[config.mk]
export PLATFORM = asap7
export DESIGN_NAME = mem_access_ctrl
export DESIGN_NICKNAME = d
export VERILOG_FILES = /design/src/rtl/mem_access_ctrl.sv
export SDC_FILE = /design/constraint.sdc
export NUM_CORES = 1
export LEC_CHECK = 0
export CAP_MARGIN = 20
export CORE_MARGIN = 0.5
export CORE_UTILIZATION = 65
export CORNER = WC
export CTS_CLUSTER_SIZE = 16
export DETAILED_ROUTE_END_ITERATION = 6
export DONT_BUFFER_PORTS = 1
export PLACE_DENSITY_LB_ADDON = 0.3
export SLEW_MARGIN = 5
export SYNTH_ARGS = -nofsm -noshare
export SYNTH_HDL_FRONTEND = slang
export SYNTH_SLANG_ARGS = --single-unit
[constraint.sdc]
# times in ps, capacitances in fF
create_clock -name clk -period 940 [get_ports clk]
set_input_delay 94 -clock clk [delete_from_list [all_inputs] [get_ports clk]]
set_output_delay 94 -clock clk [all_outputs]
set_load 0.5 [all_outputs]
[src/rtl/mem_access_ctrl.sv]
// mem_access_ctrl
//   Sequencer/arbiter for the core's single memory port. Instruction fetch
//   (address = PC) and data load/store (address = ALU result) share the port;
//   one access is granted at a time and the request, write data and the
//   datapath mux select are held stable until memory completes. When both
//   requesters contend, the one that did not win last time is served, so
//   neither can starve the other.
//
// Build option:
//   MEM_ARB_TIMEOUT_EN - when defined, an access waiting TIMEOUT cycles on
//                        mem_ready is aborted, the requester gets rvalid with
//                        zero data and the sticky err flag is raised. When
//                        undefined, accesses wait indefinitely and err is 0.
//
// Parameters:
//   AW       address width
//   DW       data width
//   TIMEOUT  max cycles waiting on mem_ready (timeout build only), >= 2
//
// Ports:
//   clk, rst                      clock (rising edge), async active-low reset
//   if_req, if_addr               fetch request / PC
//   if_gnt, if_rvalid, if_rdata   fetch accept pulse, data-valid pulse, data
//   d_req, d_we, d_be, d_addr,
//   d_wdata                       data request
//   d_gnt, d_rvalid, d_rdata      data accept pulse, read-valid/write-ack, data
//   mem_req, mem_we, mem_be,
//   mem_addr, mem_wdata           memory request
//   mem_ready, mem_rdata          memory completion (sampled while mem_req=1)
//   mem_sel                       datapath address mux: 0 = PC, 1 = ALU
//   busy                          an access is outstanding
//   err                           sticky timeout flag
module mem_access_ctrl #(
  parameter int unsigned AW      = 32,
  parameter int unsigned DW      = 32,
  parameter int unsigned TIMEOUT = 16
) (
  input  logic          clk,
  input  logic          rst,
  input  logic          if_req,
  input  logic [AW-1:0] if_addr,
  output logic          if_gnt,
  output logic          if_rvalid,
  output logic [DW-1:0] if_rdata,
  input  logic          d_req,
  input  logic          d_we,
  input  logic [3:0]    d_be,
  input  logic [AW-1:0] d_addr,
  input  logic [DW-1:0] d_wdata,
  output logic          d_gnt,
  output logic          d_rvalid,
  output logic [DW-1:0] d_rdata,
  output logic          mem_req,
  output logic          mem_we,
  output logic [3:0]    mem_be,
  output logic [AW-1:0] mem_addr,
  output logic [DW-1:0] mem_wdata,
  input  logic          mem_ready,
  input  logic [DW-1:0] mem_rdata,
  output logic          mem_sel,
  output logic          busy,
  output logic          err
);

  typedef enum logic [1:0] {
    IDLE  = 2'd0,
    FETCH = 2'd1,
    DATA  = 2'd2
  } state_t;

  if (TIMEOUT < 2) begin : g_timeout_range
    $error("mem_access_ctrl: TIMEOUT must be at least 2");
  end

  state_t        state, state_n;
  logic          last_data, last_data_n;
  logic          pick_data, pick_fetch;

  logic          if_gnt_n, if_rvalid_n, d_gnt_n, d_rvalid_n;
  logic [DW-1:0] if_rdata_n, d_rdata_n;
  logic          mem_req_n, mem_we_n, mem_sel_n, busy_n, err_n;
  logic [3:0]    mem_be_n;
  logic [AW-1:0] mem_addr_n;
  logic [DW-1:0] mem_wdata_n;

`ifdef MEM_ARB_TIMEOUT_EN
  localparam int unsigned CW = $clog2(TIMEOUT) + 1;
  localparam logic [CW-1:0] CNT_LAST = CW'(TIMEOUT - 1);
  logic [CW-1:0] wait_cnt, wait_cnt_n;
`endif

  // Round-robin tie-break: on contention, data wins unless it won last time.
  assign pick_data  = d_req && (!if_req || !last_data);
  assign pick_fetch = if_req && !pick_data;

  always_comb begin
    state_n     = state;
    last_data_n = last_data;
    if_gnt_n    = 1'b0;
    d_gnt_n     = 1'b0;
    if_rvalid_n = 1'b0;
    d_rvalid_n  = 1'b0;
    if_rdata_n  = if_rdata;
    d_rdata_n   = d_rdata;
    mem_req_n   = mem_req;
    mem_we_n    = mem_we;
    mem_be_n    = mem_be;
    mem_addr_n  = mem_addr;
    mem_wdata_n = mem_wdata;
    mem_sel_n   = mem_sel;
`ifdef MEM_ARB_TIMEOUT_EN
    err_n       = err;
    wait_cnt_n  = wait_cnt;
`else
    err_n       = 1'b0;
`endif

    case (state)
      IDLE: begin
        if (pick_data) begin
          state_n     = DATA;
          last_data_n = 1'b1;
          d_gnt_n     = 1'b1;
          mem_req_n   = 1'b1;
          mem_we_n    = d_we;
          mem_be_n    = d_be;
          mem_addr_n  = d_addr;
          mem_wdata_n = d_wdata;
          mem_sel_n   = 1'b1;
`ifdef MEM_ARB_TIMEOUT_EN
          wait_cnt_n  = '0;
`endif
        end else if (pick_fetch) begin
          state_n     = FETCH;
          last_data_n = 1'b0;
          if_gnt_n    = 1'b1;
          mem_req_n   = 1'b1;
          mem_we_n    = 1'b0;
          mem_be_n    = 4'hF;
          mem_addr_n  = if_addr;
          mem_wdata_n = '0;
          mem_sel_n   = 1'b0;
`ifdef MEM_ARB_TIMEOUT_EN
          wait_cnt_n  = '0;
`endif
        end
      end

      FETCH, DATA: begin
        if (mem_ready) begin
          state_n   = IDLE;
          mem_req_n = 1'b0;
          if (state == FETCH) begin
            if_rvalid_n = 1'b1;
            if_rdata_n  = mem_rdata;
          end else begin
            d_rvalid_n = 1'b1;
            // A write acknowledge leaves the last read data visible.
            if (!mem_we) d_rdata_n = mem_rdata;
          end
        end
`ifdef MEM_ARB_TIMEOUT_EN
        else if (wait_cnt == CNT_LAST) begin
          state_n   = IDLE;
          mem_req_n = 1'b0;
          err_n     = 1'b1;
          if (state == FETCH) begin
            if_rvalid_n = 1'b1;
            if_rdata_n  = '0;
          end else begin
            d_rvalid_n = 1'b1;
            d_rdata_n  = '0;
          end
        end else begin
          wait_cnt_n = wait_cnt + 1'b1;
        end
`endif
      end

      default: begin
        state_n   = IDLE;
        mem_req_n = 1'b0;
      end
    endcase

    busy_n = (state_n != IDLE);
  end

  always_ff @(posedge clk or negedge rst) begin
    if (!rst) begin
      state     <= IDLE;
      last_data <= 1'b0;
      if_gnt    <= 1'b0;
      if_rvalid <= 1'b0;
      if_rdata  <= '0;
      d_gnt     <= 1'b0;
      d_rvalid  <= 1'b0;
      d_rdata   <= '0;
      mem_req   <= 1'b0;
      mem_we    <= 1'b0;
      mem_be    <= '0;
      mem_addr  <= '0;
      mem_wdata <= '0;
      mem_sel   <= 1'b0;
      busy      <= 1'b0;
      err       <= 1'b0;
`ifdef MEM_ARB_TIMEOUT_EN
      wait_cnt  <= '0;
`endif
    end else begin
      state     <= state_n;
      last_data <= last_data_n;
      if_gnt    <= if_gnt_n;
      if_rvalid <= if_rvalid_n;
      if_rdata  <= if_rdata_n;
      d_gnt     <= d_gnt_n;
      d_rvalid  <= d_rvalid_n;
      d_rdata   <= d_rdata_n;
      mem_req   <= mem_req_n;
      mem_we    <= mem_we_n;
      mem_be    <= mem_be_n;
      mem_addr  <= mem_addr_n;
      mem_wdata <= mem_wdata_n;
      mem_sel   <= mem_sel_n;
      busy      <= busy_n;
      err       <= err_n;
`ifdef MEM_ARB_TIMEOUT_EN
      wait_cnt  <= wait_cnt_n;
`endif
    end
  end

endmodule

; ---- Word-level counts from Yosys, hierarchy flattened
; Index checks and enable logic that the tools add are counted.
[totals]
regBits = 142
wordCells = 62
[op_classes]
eq_ne = 4
n_mux = 28
n_bitwise = 2
reduce_logical = 14
[op_table]
columns = operator, count
row1 = $mux W32, 4
row2 = $mux W1, 17
row3 = $mux W4, 2
row4 = $mux W2, 3
row5 = $pmux W2 S2, 1
row6 = $reduce_and A2 Y1, 2
row7 = $reduce_and A4 Y1, 1
row8 = $reduce_bool A2 Y1, 2
row9 = $logic_not A1 Y1, 3
row10 = $ne A3 B3 Y1 const B, 1
row11 = $reduce_and A3 Y1, 1
row12 = $eq A2 B1 Y1 const B, 1
row13 = $eq A2 B2 Y1 const B, 1
row14 = $logic_and A1 B1 Y1, 2
row15 = $logic_not A2 Y1, 1
row16 = $ne A2 B2 Y1 const B, 1
row17 = $not A1 Y1, 2
row18 = $pmux W1 S2, 1
row19 = $reduce_or A2 Y1, 1
row20 = $logic_or A1 B1 Y1, 1

; ---- Depth between registers and ports, before layout
; Gate-level depths: netlist of the first run.
[depth]
word_depth = 9
ltp_mapped = 6
depth_no_buf = 4

; ---- Worst setup path before layout of the first run
; No wires, ideal clock.
[synth_path]
kind = register to register
from = register state[0]
to = register mem_addr[10]
setup_time_ps = 39.3
t_arrival_ps = 315.2
setup_slack_ps = 585.5
path_stages_with_launch = 7
period_less_slack_ps = 354.5
cell_sequence = DFFASRHQNx1 > AND2x4 > OAI21x1 > BUFx3 > BUFx6f > AOI21x1 > AOI22x1
[synth_via]
elab_chain_len = 2
[synth_lines]
columns = element, line_no
row1 = "start, declared", 75  ; state_t state, state_n;
row2 = "start signal, assigned", 211  ; state <= state_n;
row3 = $logic_not A2 Y1, 118  ; case (state)
row4 = $reduce_and A2 Y1 (no source line), n/a
row5 = "end signal, assigned", 222  ; mem_addr <= mem_addr_n;
row6 = "end, declared", 56  ; output logic [AW-1:0] mem_addr,
; No other way between the ends.
; A chain may end at the register's enable or synchronous reset.

; ---- Worst setup path in the final report of the first run
[layout_path]
from = register state[0]
to = register mem_addr[2]
; Same word-level chain as after synthesis.

==> results of run 1 <==
how the worst min path moves through the flow:
stage                  start            to  slack (ps)  cells after the start
2_1_floorplan            rst          busy          66                      0
3_3_place_gp             rst     if_rvalid          69                      0
3_5_place_dp             rst   d_rdata[30]          68                      0
4_1_cts        mem_rdata[11]   d_rdata[11]         0.8                      2
5_1_grt           d_wdata[9]  mem_wdata[9]        -0.7                      2
6_report          d_wdata[2]  mem_wdata[2]           6                      2
area by class of cell:
class                           instances  area [µm²]
Multi-Input combinational cell        280       28.81
Clock buffer                           29       4.870
Fill cell                             565       26.55
Clock inverter                          3      0.2333
Tie cell                              143       6.255
Timing Repair Buffer                  180       14.08
Inverter                              148       6.503
Tap cell                               88       2.566
Sequential cell                       142       53.83
what timing repair did:
| item | in CTS | in global routing |
|---|---|---|
| endpoints found under the setup margin | 0 | 0 |
| hold buffers | 141 | 31 |
| hold endpoints to repair | 278 | 54 |
routing by layer:
layer,track usage,share of wire
M5,0.06348,0.061
M4,0.06988,0.15
M6,0,0
M7,0,0
M2,0.2961,0.28
M3,0.2724,0.51
through the flow:
stage | hold WS (ps) | power (mW)
floorplan | 65.75 | 0.5064
global placement | 69.15 | 0.4983
detailed placement | 68.33 | 0.5054
CTS | 0.7868 | 0.6682
global route | -0.7256 | 0.7001
finish | 5.837 | 0.6783
Yosys cell counts (all sizes together):
| cell type | instances | area, µm² |
|---|---|---|
| INV | 148 | 6.503 |
| AOI22 | 36 | 5.249 |
| NAND2 | 33 | 2.887 |
| DFFASRHQN | 142 | 53.83 |
| AND2 | 3 | 0.3208 |
| TIELO | 1 | 0.04374 |
| AND4 | 1 | 0.1021 |
| BUF | 74 | 6.576 |
| AO32 | 34 | 3.966 |
| MAJ | 1 | 0.1312 |
| AOI21 | 32 | 3.732 |
| OA21 | 3 | 0.3062 |
| OR4 | 1 | 0.1021 |
| TIEHI | 1 | 0.04374 |
| OR3 | 1 | 0.08748 |
| AND3 | 4 | 0.3499 |
| NOR2 | 62 | 5.424 |
| AO21 | 65 | 5.686 |
| OAI21 | 3 | 0.3499 |
| OR5 | 1 | 0.1166 |
registers in the layout (all words and copies together) (netlist names):
register	count
if_gnt	1
mem_we	1
if_rdata	32
mem_wdata	32
d_gnt	1
busy	1
d_rvalid	1
mem_addr	32
last_data	1
if_rvalid	1
state	2
mem_req	1
d_rdata	32
mem_be	4
where the power goes:
part | internal [mW] | switching, mW | leakage, nW
Combinational | 0.118 | 0.136 | 520
Sequential | 0.245 | 0.0468 | 336
Clock | 0.0819 | 0.0509 | 100
cells by family (layout without fill, tap and decap cells):
family | after synthesis | after routing | synth area share
adder cells (fa/ha/maj) | 1 | 1 | 0.001370
buffers and inverters | 222 | 360 | 0.1365
AO/OA/AOI/OAI | 173 | 173 | 0.2013
other | 2 | 143 | 0.0009131
flip-flops | 142 | 142 | 0.5619
AND/OR/NAND/NOR | 106 | 106 | 0.09801
==> qor.csv, run 1 <==
stage,metric,value,unit
critical_path,path_depth,6,
layout,layout.cells.non_filler,1013,
clock_tree,cts_tree,done,
run,drv_cap,0,
synth,yosysUniqueCellTypes,24,
critical_path,cpLargestDelayFamily,buffers and inverters,
synth,synth_seq_cells,142,
critical_path,critPathBufInv,2,
global_routing,overflow,0,
outcome,outcome,completed,
placement,dpl_cell_area,98.53,µm²
critical_path,cp.required,1028,ps
critical_path,critPathArrivalTime,687,ps
timing,relSlewSlack,0.07192,
route,ant_nets,0,
critical_path,startpoint,state[0],
synth,synth_warnings,1,
route,wl,2082,µm
timing,layout_setup_ws,340.9,ps
critical_path,critPathCaptureType,flop,
global_routing,grt_pass1_wl,3173,µm
synth,syn_inst,646,
hold_path,hold_path_class,primary input to flop,
layout,drive_gt1_frac,0.2378,
timing,rsz0062_at_grt,false,
critical_path,reg2reg_depth,6,
clock_tree,cts_buffer_depth,2,
timing,tightest_slew,297.0,ps
route,m3_length,1064,µm
layout,antenna_cells,0,
floorplan,die-area,172.7,µm²
layout,post-route-util,0.8152,
synth,synth_seq_area_share,0.5619,
critical_path,crit_fanout,37,
layout,layout_commonest_cell,BUFx2,
clock_tree,htree_levels,4,
clock_tree,cts.sinks,142,
placement,dp_hpwl,1300,µm
route,dr_wl_m4,312,µm
critical_path,worst-setup-path-type,flop to flop,
global_routing,grt_pass1_vias,6572,
synth,synth.avg_cell_area,0.1483,µm²
route,viasPerCell,6.935,
timing,clock-skew-final,6.779,ps
timing,tns,0,ps
pwr,ir_worst_vdd,2.271,mV
floorplan,core_area,143.7,µm²
global_routing,grt_max_degree,143,
layout,final_nets,1050,
route,drtIter0Drc,293,
critical_path,critical_path.most_common_cell,BUFx2,
synth,netlist_area,95.81,µm²
timing,fmax,1669,MHz
critical_path,cpPeakStageDelay,160,ps
pwr,p_per_area,5790,nW/µm²
critical_path,slowest_stage,BUFx2,
timing,finalHoldViolCount,0,
critical_path,critPathLaunchType,flop,
timing,setup_viol,0,
clock_tree,clock_latency,121,ps
route,wl_m2,578,µm
floorplan,fp.dieH,13.14,µm
critical_path,r2r-start,state[0],
timing,finalMaxSlewViolations,0,
layout,final_cell_mix,"181 x BUFx2, 147 x INVx1, 142 x DFFASRHQNx1, 142 x TIEHIx1, 65 x AO21x1",
placement,place_inst,807,
placement,pre_cts_ws,390.0,ps
floorplan,num_rows,44,
pwr,p_leak,955.7,nW
route,vias,7025,
global_routing,grt.total_usage,0.1413,
layout,area_growth,22.28,%
floorplan,start_util,0.6667,
critical_path,rr_endpoint,mem_addr[2],
clock_tree,cts_buffers,17,
clock_tree,cts_root_buf,BUFx4,
floorplan,die_w,13.14,µm
clock_tree,cts_setup_buffers,0,
route,route.detailed.drc,0,
route,dr.pass1.iters,4,
critical_path,crit_path_end,mem_addr[2],
critical_path,rrSetupSlack,341,ps
floorplan,ios,279,
critical_path,path_cells,AND2x4 > OAI21x1 > BUFx2 > AOI21x1 > AOI22x1 > BUFx2,
placement,place.gp.congestion,0.6127,
route,wire_per_inst,2.055,µm
layout,final_cell_area,117.2,µm²
timing,final.min_clock_period,599.1,ps
clock_tree,clkTransAtPathRegs,23,ps
timing,period_share,0.6373,
placement,port_buffers,0,
Note: power is estimated with default switching activity, not from simulation.
==> inputs of run 2 (changes only) <==
CORE_UTILIZATION = 57   (was 65)
clock period = 489 ps   (was 940 ps; I/O delays follow)
==> run 2 against run 1 <==
Via count increased by 13%. Largest cell class unchanged. Combinational power increased by 140%. Count of clock-buffer cells in the layout fell by 3. First-iteration DRC count decreased by 11%. The run now ends with negative hold slack unresolved.
==> qor.csv, run 2 (synthesis results as in run 1) <==
stage,metric,value,unit
pwr,power.share.combinational,0.424,
timing,finalHoldViolCount,30,
floorplan,ios,279,
layout,final_cell_mix,"377 x BUFx2, 147 x INVx1, 142 x DFFASRHQNx1, 142 x TIEHIx1, 65 x AO21x1",
clock_tree,clkTransAtPathRegs,23,ps
placement,dp_hpwl,1331,µm
timing,tightest_slew,192.5,ps
route,wire_per_inst,1.992,µm
outcome,outcome,finished with violations,
global_routing,grt_max_degree,143,
critical_path,rr_endpoint,mem_addr[7],
layout,layout_commonest_cell,BUFx2,
pwr,swShare,0.3424,
pwr,p_per_area,10920,nW/µm²
timing,period_share,0.9371,
floorplan,num_rows,47,
hold_path,min_from,d_addr[12],
pwr,p_total,1.450,mW
clock_tree,cts_tree,done,
pwr,p_leak,1194,nW
route,dr.pass1.iters,4,
timing,final.min_clock_period,458.3,ps
floorplan,fp.dieH,13.96,µm
clock_tree,cts.sinks,142,
timing,fmax,2182,MHz
pwr,pwr-share-clk,0.189,
hold_path,min_delay_worst_endpoint,mem_addr[12],
floorplan,start_util,0.5850,
floorplan,die_w,13.96,µm
clock_tree,cts_setup_buffers,0,
critical_path,rrSetupSlack,31,ps
global_routing,overflow,0,
clock_tree,htree_levels,4,
global_routing,grt_pass1_wl,3219,µm
timing,setup_viol,0,
layout,area_growth,38.69,%
route,vias,7948,
critical_path,critPathCaptureType,flop,
pwr,p_switching,0.4966,mW
pwr,intPower,0.9527,mW
timing,clock-skew-final,7.438,ps
route,viasPerCell,6.499,
timing,relSlewSlack,0.3984,
placement,place.gp.congestion,0.6128,
route,wl,2436,µm
global_routing,grt_pass1_vias,6760,
route,route.detailed.drc,0,
route,drtIter0Drc,261,
pwr,p_seq_frac,0.387,
critical_path,cp.required,578,ps
run,drv_cap,0,
clock_tree,cts_buffers,17,
pwr,ir_worst_vdd,3.897,mV
floorplan,core_area,163.8,µm²
hold_path,hold_path_class,primary input to flop,
outcome,violations,negative hold slack,
placement,pre_cts_ws,96.53,ps
timing,finalMaxSlewViolations,0,
clock_tree,cts.hold.buffers_added,170,
hold_path,hold_depth,3,
layout,final_nets,1255,
critical_path,critPathArrivalTime,547,ps
global_routing,grt.total_usage,0.1280,
layout,post-route-util,0.8113,
placement,port_buffers,0,
critical_path,critPathLaunchType,flop,
critical_path,reg2reg_depth,7,
timing,hold-worst-slack,-36.77,ps
route,ant_nets,0,
critical_path,worst-setup-path-type,flop to flop,
layout,drive_gt1_frac,0.3756,
critical_path,r2r-start,state[0],
critical_path,crit_fanout,45,
layout,antenna_cells,0,
clock_tree,clock_latency,121,ps
timing,rsz0062_at_grt,false,
clock_tree,cts_root_buf,BUFx4,
clock_tree,cts_buffer_depth,2,
floorplan,die-area,195.0,µm²
timing,layout_setup_ws,30.75,ps
timing,tns,0,ps
==> run 2: changes by cell type in the layout (fill, tap and decap cells not counted), sizes merged <==
cell	before	now
BUF	209	411
INV	151	153
==> run 2: worst max path at each step <==
| stage | startpoint | endpoint | slack [ps] | cells after the start |
|---|---|---|---|---|
| after global routing | state[0] | mem_addr[11] | 21 | 7 |
| final | state[0] | mem_addr[7] | 31 | 7 |
| after global placement | state[0] | if_rdata[14] | 105 | 4 |
| after CTS | state[0] | mem_be[0] | 68 | 5 |
| after detailed placement | state[1] | last_data | 97 | 4 |
| after floorplan | state[0] | mem_addr[10] | 134 | 6 |
==> run 2: routing by layer <==
layer	routed length, µm	track usage
M3	1287	0.2557
M4	340	0.05339
M7	0	0
M2	673	0.2700
M6	0	0
M5	134	0.05430
==> run 2: per-stage QoR <==
stage	cells	instance area [µm²]
3_3_place_gp	815	99.07
2_1_floorplan	787	102.0
6_report	1223	132.9
3_5_place_dp	815	99.07
5_1_grt	1223	132.9
4_1_cts	1016	117.0
==> run 2: worst max-delay path: stages (launching register included) <==
cell	delay, ps
DFFASRHQNx1	124
AND2x4	52
OAI21x1	18
BUFx5	88
AOI21x1	34
BUFx2	39
AOI22x1	21
BUFx2	36
==> run 2: layout make-up <==
cell class,count,area (µm²)
Inverter,148,6.503
Timing Repair Buffer,385,29.25
Fill cell,636,30.91
Tie cell,143,6.255
Tap cell,94,2.741
Clock buffer,26,5.016
Clock inverter,5,0.4666
Multi-Input combinational cell,280,28.81
Sequential cell,142,53.83
==> run 2: power by group through the flow <==
stage	clock network, mW	logic [mW]	registers (mW)
final	0.274	0.615	0.562
after global routing	0.283	0.643	0.568
after CTS	0.273	0.488	0.557
after detailed placement	0	0.412	0.561
after global placement	0	0.401	0.559
after floorplan	0	0.424	0.549
==> inputs of run 3 (changes only) <==
CORE_UTILIZATION = 59   (was 57)
CTS_BUF_LIST = BUFx4_ASAP7_75t_R   (was default)
GPL_ROUTABILITY_DRIVEN = 0   (was default)
MAX_ROUTING_LAYER = M5   (was default)
==> run 3 against run 2 <==
Total power shrank 7.4%. Non-clock buffer count up 1. The run ends with negative hold slack, negative setup slack unresolved. Sequential cell count stayed put. Combinational power about the same. Utilization down 0.086 points. Via count increased by 0.35%. Routed wire length is 1.1% lower. Sequential share of layout area up 0.73 points. Largest power group unchanged. Clock skew shrank 0.58 ps. Cell area down 1.8%. Sequential power hardly changed.
==> qor.csv, run 3 (synthesis results as in run 1) <==
stage,metric,value,unit
clock_tree,clock_latency,108,ps
global_routing,grt_pass1_vias,6689,
critical_path,rrSetupSlack,-5,ps
placement,dpl_cell_area,99.19,µm²
global_routing,grt_pass1_wl,3169,µm
pwr,ir_worst_vdd,3.622,mV
timing,final.min_clock_period,494.0,ps
global_routing,grt_max_degree,143,
critical_path,reg2reg_depth,7,
timing,clock-skew-final,6.861,ps
clock_tree,cts_tree,done,
outcome,violations,"negative hold slack, negative setup slack",
timing,finalMaxSlewViolations,0,
layout,final_nets,1256,
timing,tightest_slew,209.8,ps
hold_path,min_from,if_addr[17],
hold_path,min_delay_worst_endpoint,mem_addr[17],
global_routing,overflow,0,
layout,antenna_cells,0,
route,m3_length,1262,µm
pwr,pwr-share-clk,0.123,
timing,relSlewSlack,0.3443,
route,drtIter0Drc,244,
floorplan,core_area,161.0,µm²
route,viasPerCell,6.511,
critical_path,slowest_stage,DFFASRHQNx1,
critical_path,rr_endpoint,mem_addr[4],
pwr,power.share.combinational,0.460,
route,wl,2408,µm
layout,post-route-util,0.8104,
critical_path,crit_fanout,40,
clock_tree,cts.sinks,142,
run,drv_cap,0,
pwr,p_switching,0.4967,mW
pwr,swShare,0.3700,
critical_path,critPathBufInv,3,
pwr,p_total,1.343,mW
critical_path,cp.required,573,ps
timing,period_share,1.010,
placement,dp_hpwl,1290,µm
outcome,outcome,finished with violations,
route,wl_m2,657,µm
pwr,p_seq_frac,0.417,
route,dr.pass1.iters,4,
timing,hold-worst-slack,-27.16,ps
critical_path,cpPeakStageDelay,127,ps
layout,layout_commonest_cell,BUFx2,
pwr,p_leak,1132,nW
floorplan,start_util,0.5949,
critical_path,cpLargestDelayFamily,buffers and inverters,
route,wire_per_inst,1.966,µm
critical_path,critPathCaptureType,flop,
clock_tree,cts_buffer_depth,2,
placement,port_buffers,0,
timing,setup_viol,1,
critical_path,critPathArrivalTime,578,ps
hold_path,hold_path_class,primary input to flop,
layout,final_cell_area,130.5,µm²
floorplan,die-area,188.8,µm²
timing,tns,-5.030,ps
pwr,p_per_area,10290,nW/µm²
floorplan,fp.dieH,13.74,µm
critical_path,path_cells,AND2x4 > OAI21x1 > BUFx3 > AOI21x1 > BUFx2 > AOI22x1 > BUFx2,
clock_tree,cts_root_buf,BUFx4,
timing,layout_setup_ws,-5.030,ps
route,ant_nets,0,
timing,finalHoldViolCount,25,
layout,final_cell_mix,"376 x BUFx2, 147 x INVx1, 142 x DFFASRHQNx1, 142 x TIEHIx1, 65 x AO21x1",
clock_tree,clkTransAtPathRegs,37,ps
critical_path,critical_path.most_common_cell,BUFx2,
layout,drive_gt1_frac,0.3767,
clock_tree,cts_buffers,17,
global_routing,grt.total_usage,0.1689,
layout,fillers,633,
route,vias,7976,
route,dr_wl_m4,336,µm
timing,fmax,2024,MHz
critical_path,critPathLaunchType,flop,
layout,area_growth,36.22,%
floorplan,die_w,13.74,µm
pwr,intPower,0.8447,mW
critical_path,worst-setup-path-type,flop to flop,
critical_path,r2r-start,state[0],
floorplan,num_rows,47,
clock_tree,htree_levels,4,
route,route.detailed.drc,0,
hold_path,hold_depth,3,
clock_tree,cts_setup_buffers,0,
floorplan,ios,279,
clock_tree,cts.hold.buffers_added,170,
[run 3: layout make-up]
type / instances / area, µm² / share of cell area
clock buffers: 18 / 1.837 / 0.01408
well taps: 94 / 2.741 / 0.02100
tie cells: 143 / 6.255 / 0.04793
multi-input cells: 280 / 28.81 / 0.2208
clock inverters: 14 / 1.166 / 0.008938
inverters: 148 / 6.503 / 0.04983
repair buffers: 386 / 29.36 / 0.2250
flip-flops and latches: 142 / 53.83 / 0.4125
[run 3: worst min-delay path, delay by kind of cell]
family / cells / cell delay [ps]
buffers and inverters: 1 / 29
AND/OR/NAND/NOR: 1 / 15
AO/OA/AOI/OAI: 1 / 16
[run 3: metal layers]
metal / track usage / up-vias / share of wire
M4: 0.05750 / 196 / 0.14
M2: 0.2728 / 4098 / 0.27
M5: 0.06494 / 0 / 0.063
M3: 0.2500 / 866 / 0.52
M6: - / 0 / 0
M1: - / 2816 / -
M7: - / - / 0
[run 3: how the worst max path moves through the flow]
stage	start	end	slack, ps	depth (start not counted)
floorplan	state[0]	mem_addr[10]	134	6
global placement	state[0]	mem_addr[6]	87	5
detailed placement	state[0]	mem_addr[5]	79	5
CTS	state[0]	mem_addr[0]	51	6
global route	state[0]	mem_addr[4]	-9	7
finish	state[0]	mem_addr[4]	-5	7
[run 3: power by group through the flow]
| stage | Sequential [mW] | Combinational, mW | Clock (mW) |
|---|---|---|---|
| final | 0.559 | 0.618 | 0.166 |
| after CTS | 0.554 | 0.491 | 0.166 |
| after detailed placement | 0.561 | 0.412 | 0 |
| after global routing | 0.565 | 0.645 | 0.175 |
| after floorplan | 0.549 | 0.424 | 0 |
| after global placement | 0.559 | 0.402 | 0 |
[run 3: through the flow]
stage	hold WS, ps	setup slack (ps)	cells
2_1_floorplan	20.65	134.5	787
3_3_place_gp	24.44	87.24	816
3_5_place_dp	23.47	78.94	816
4_1_cts	-60.63	50.86	1018
5_1_grt	-35.17	-9.188	1225
6_report	-27.16	-5.030	1225
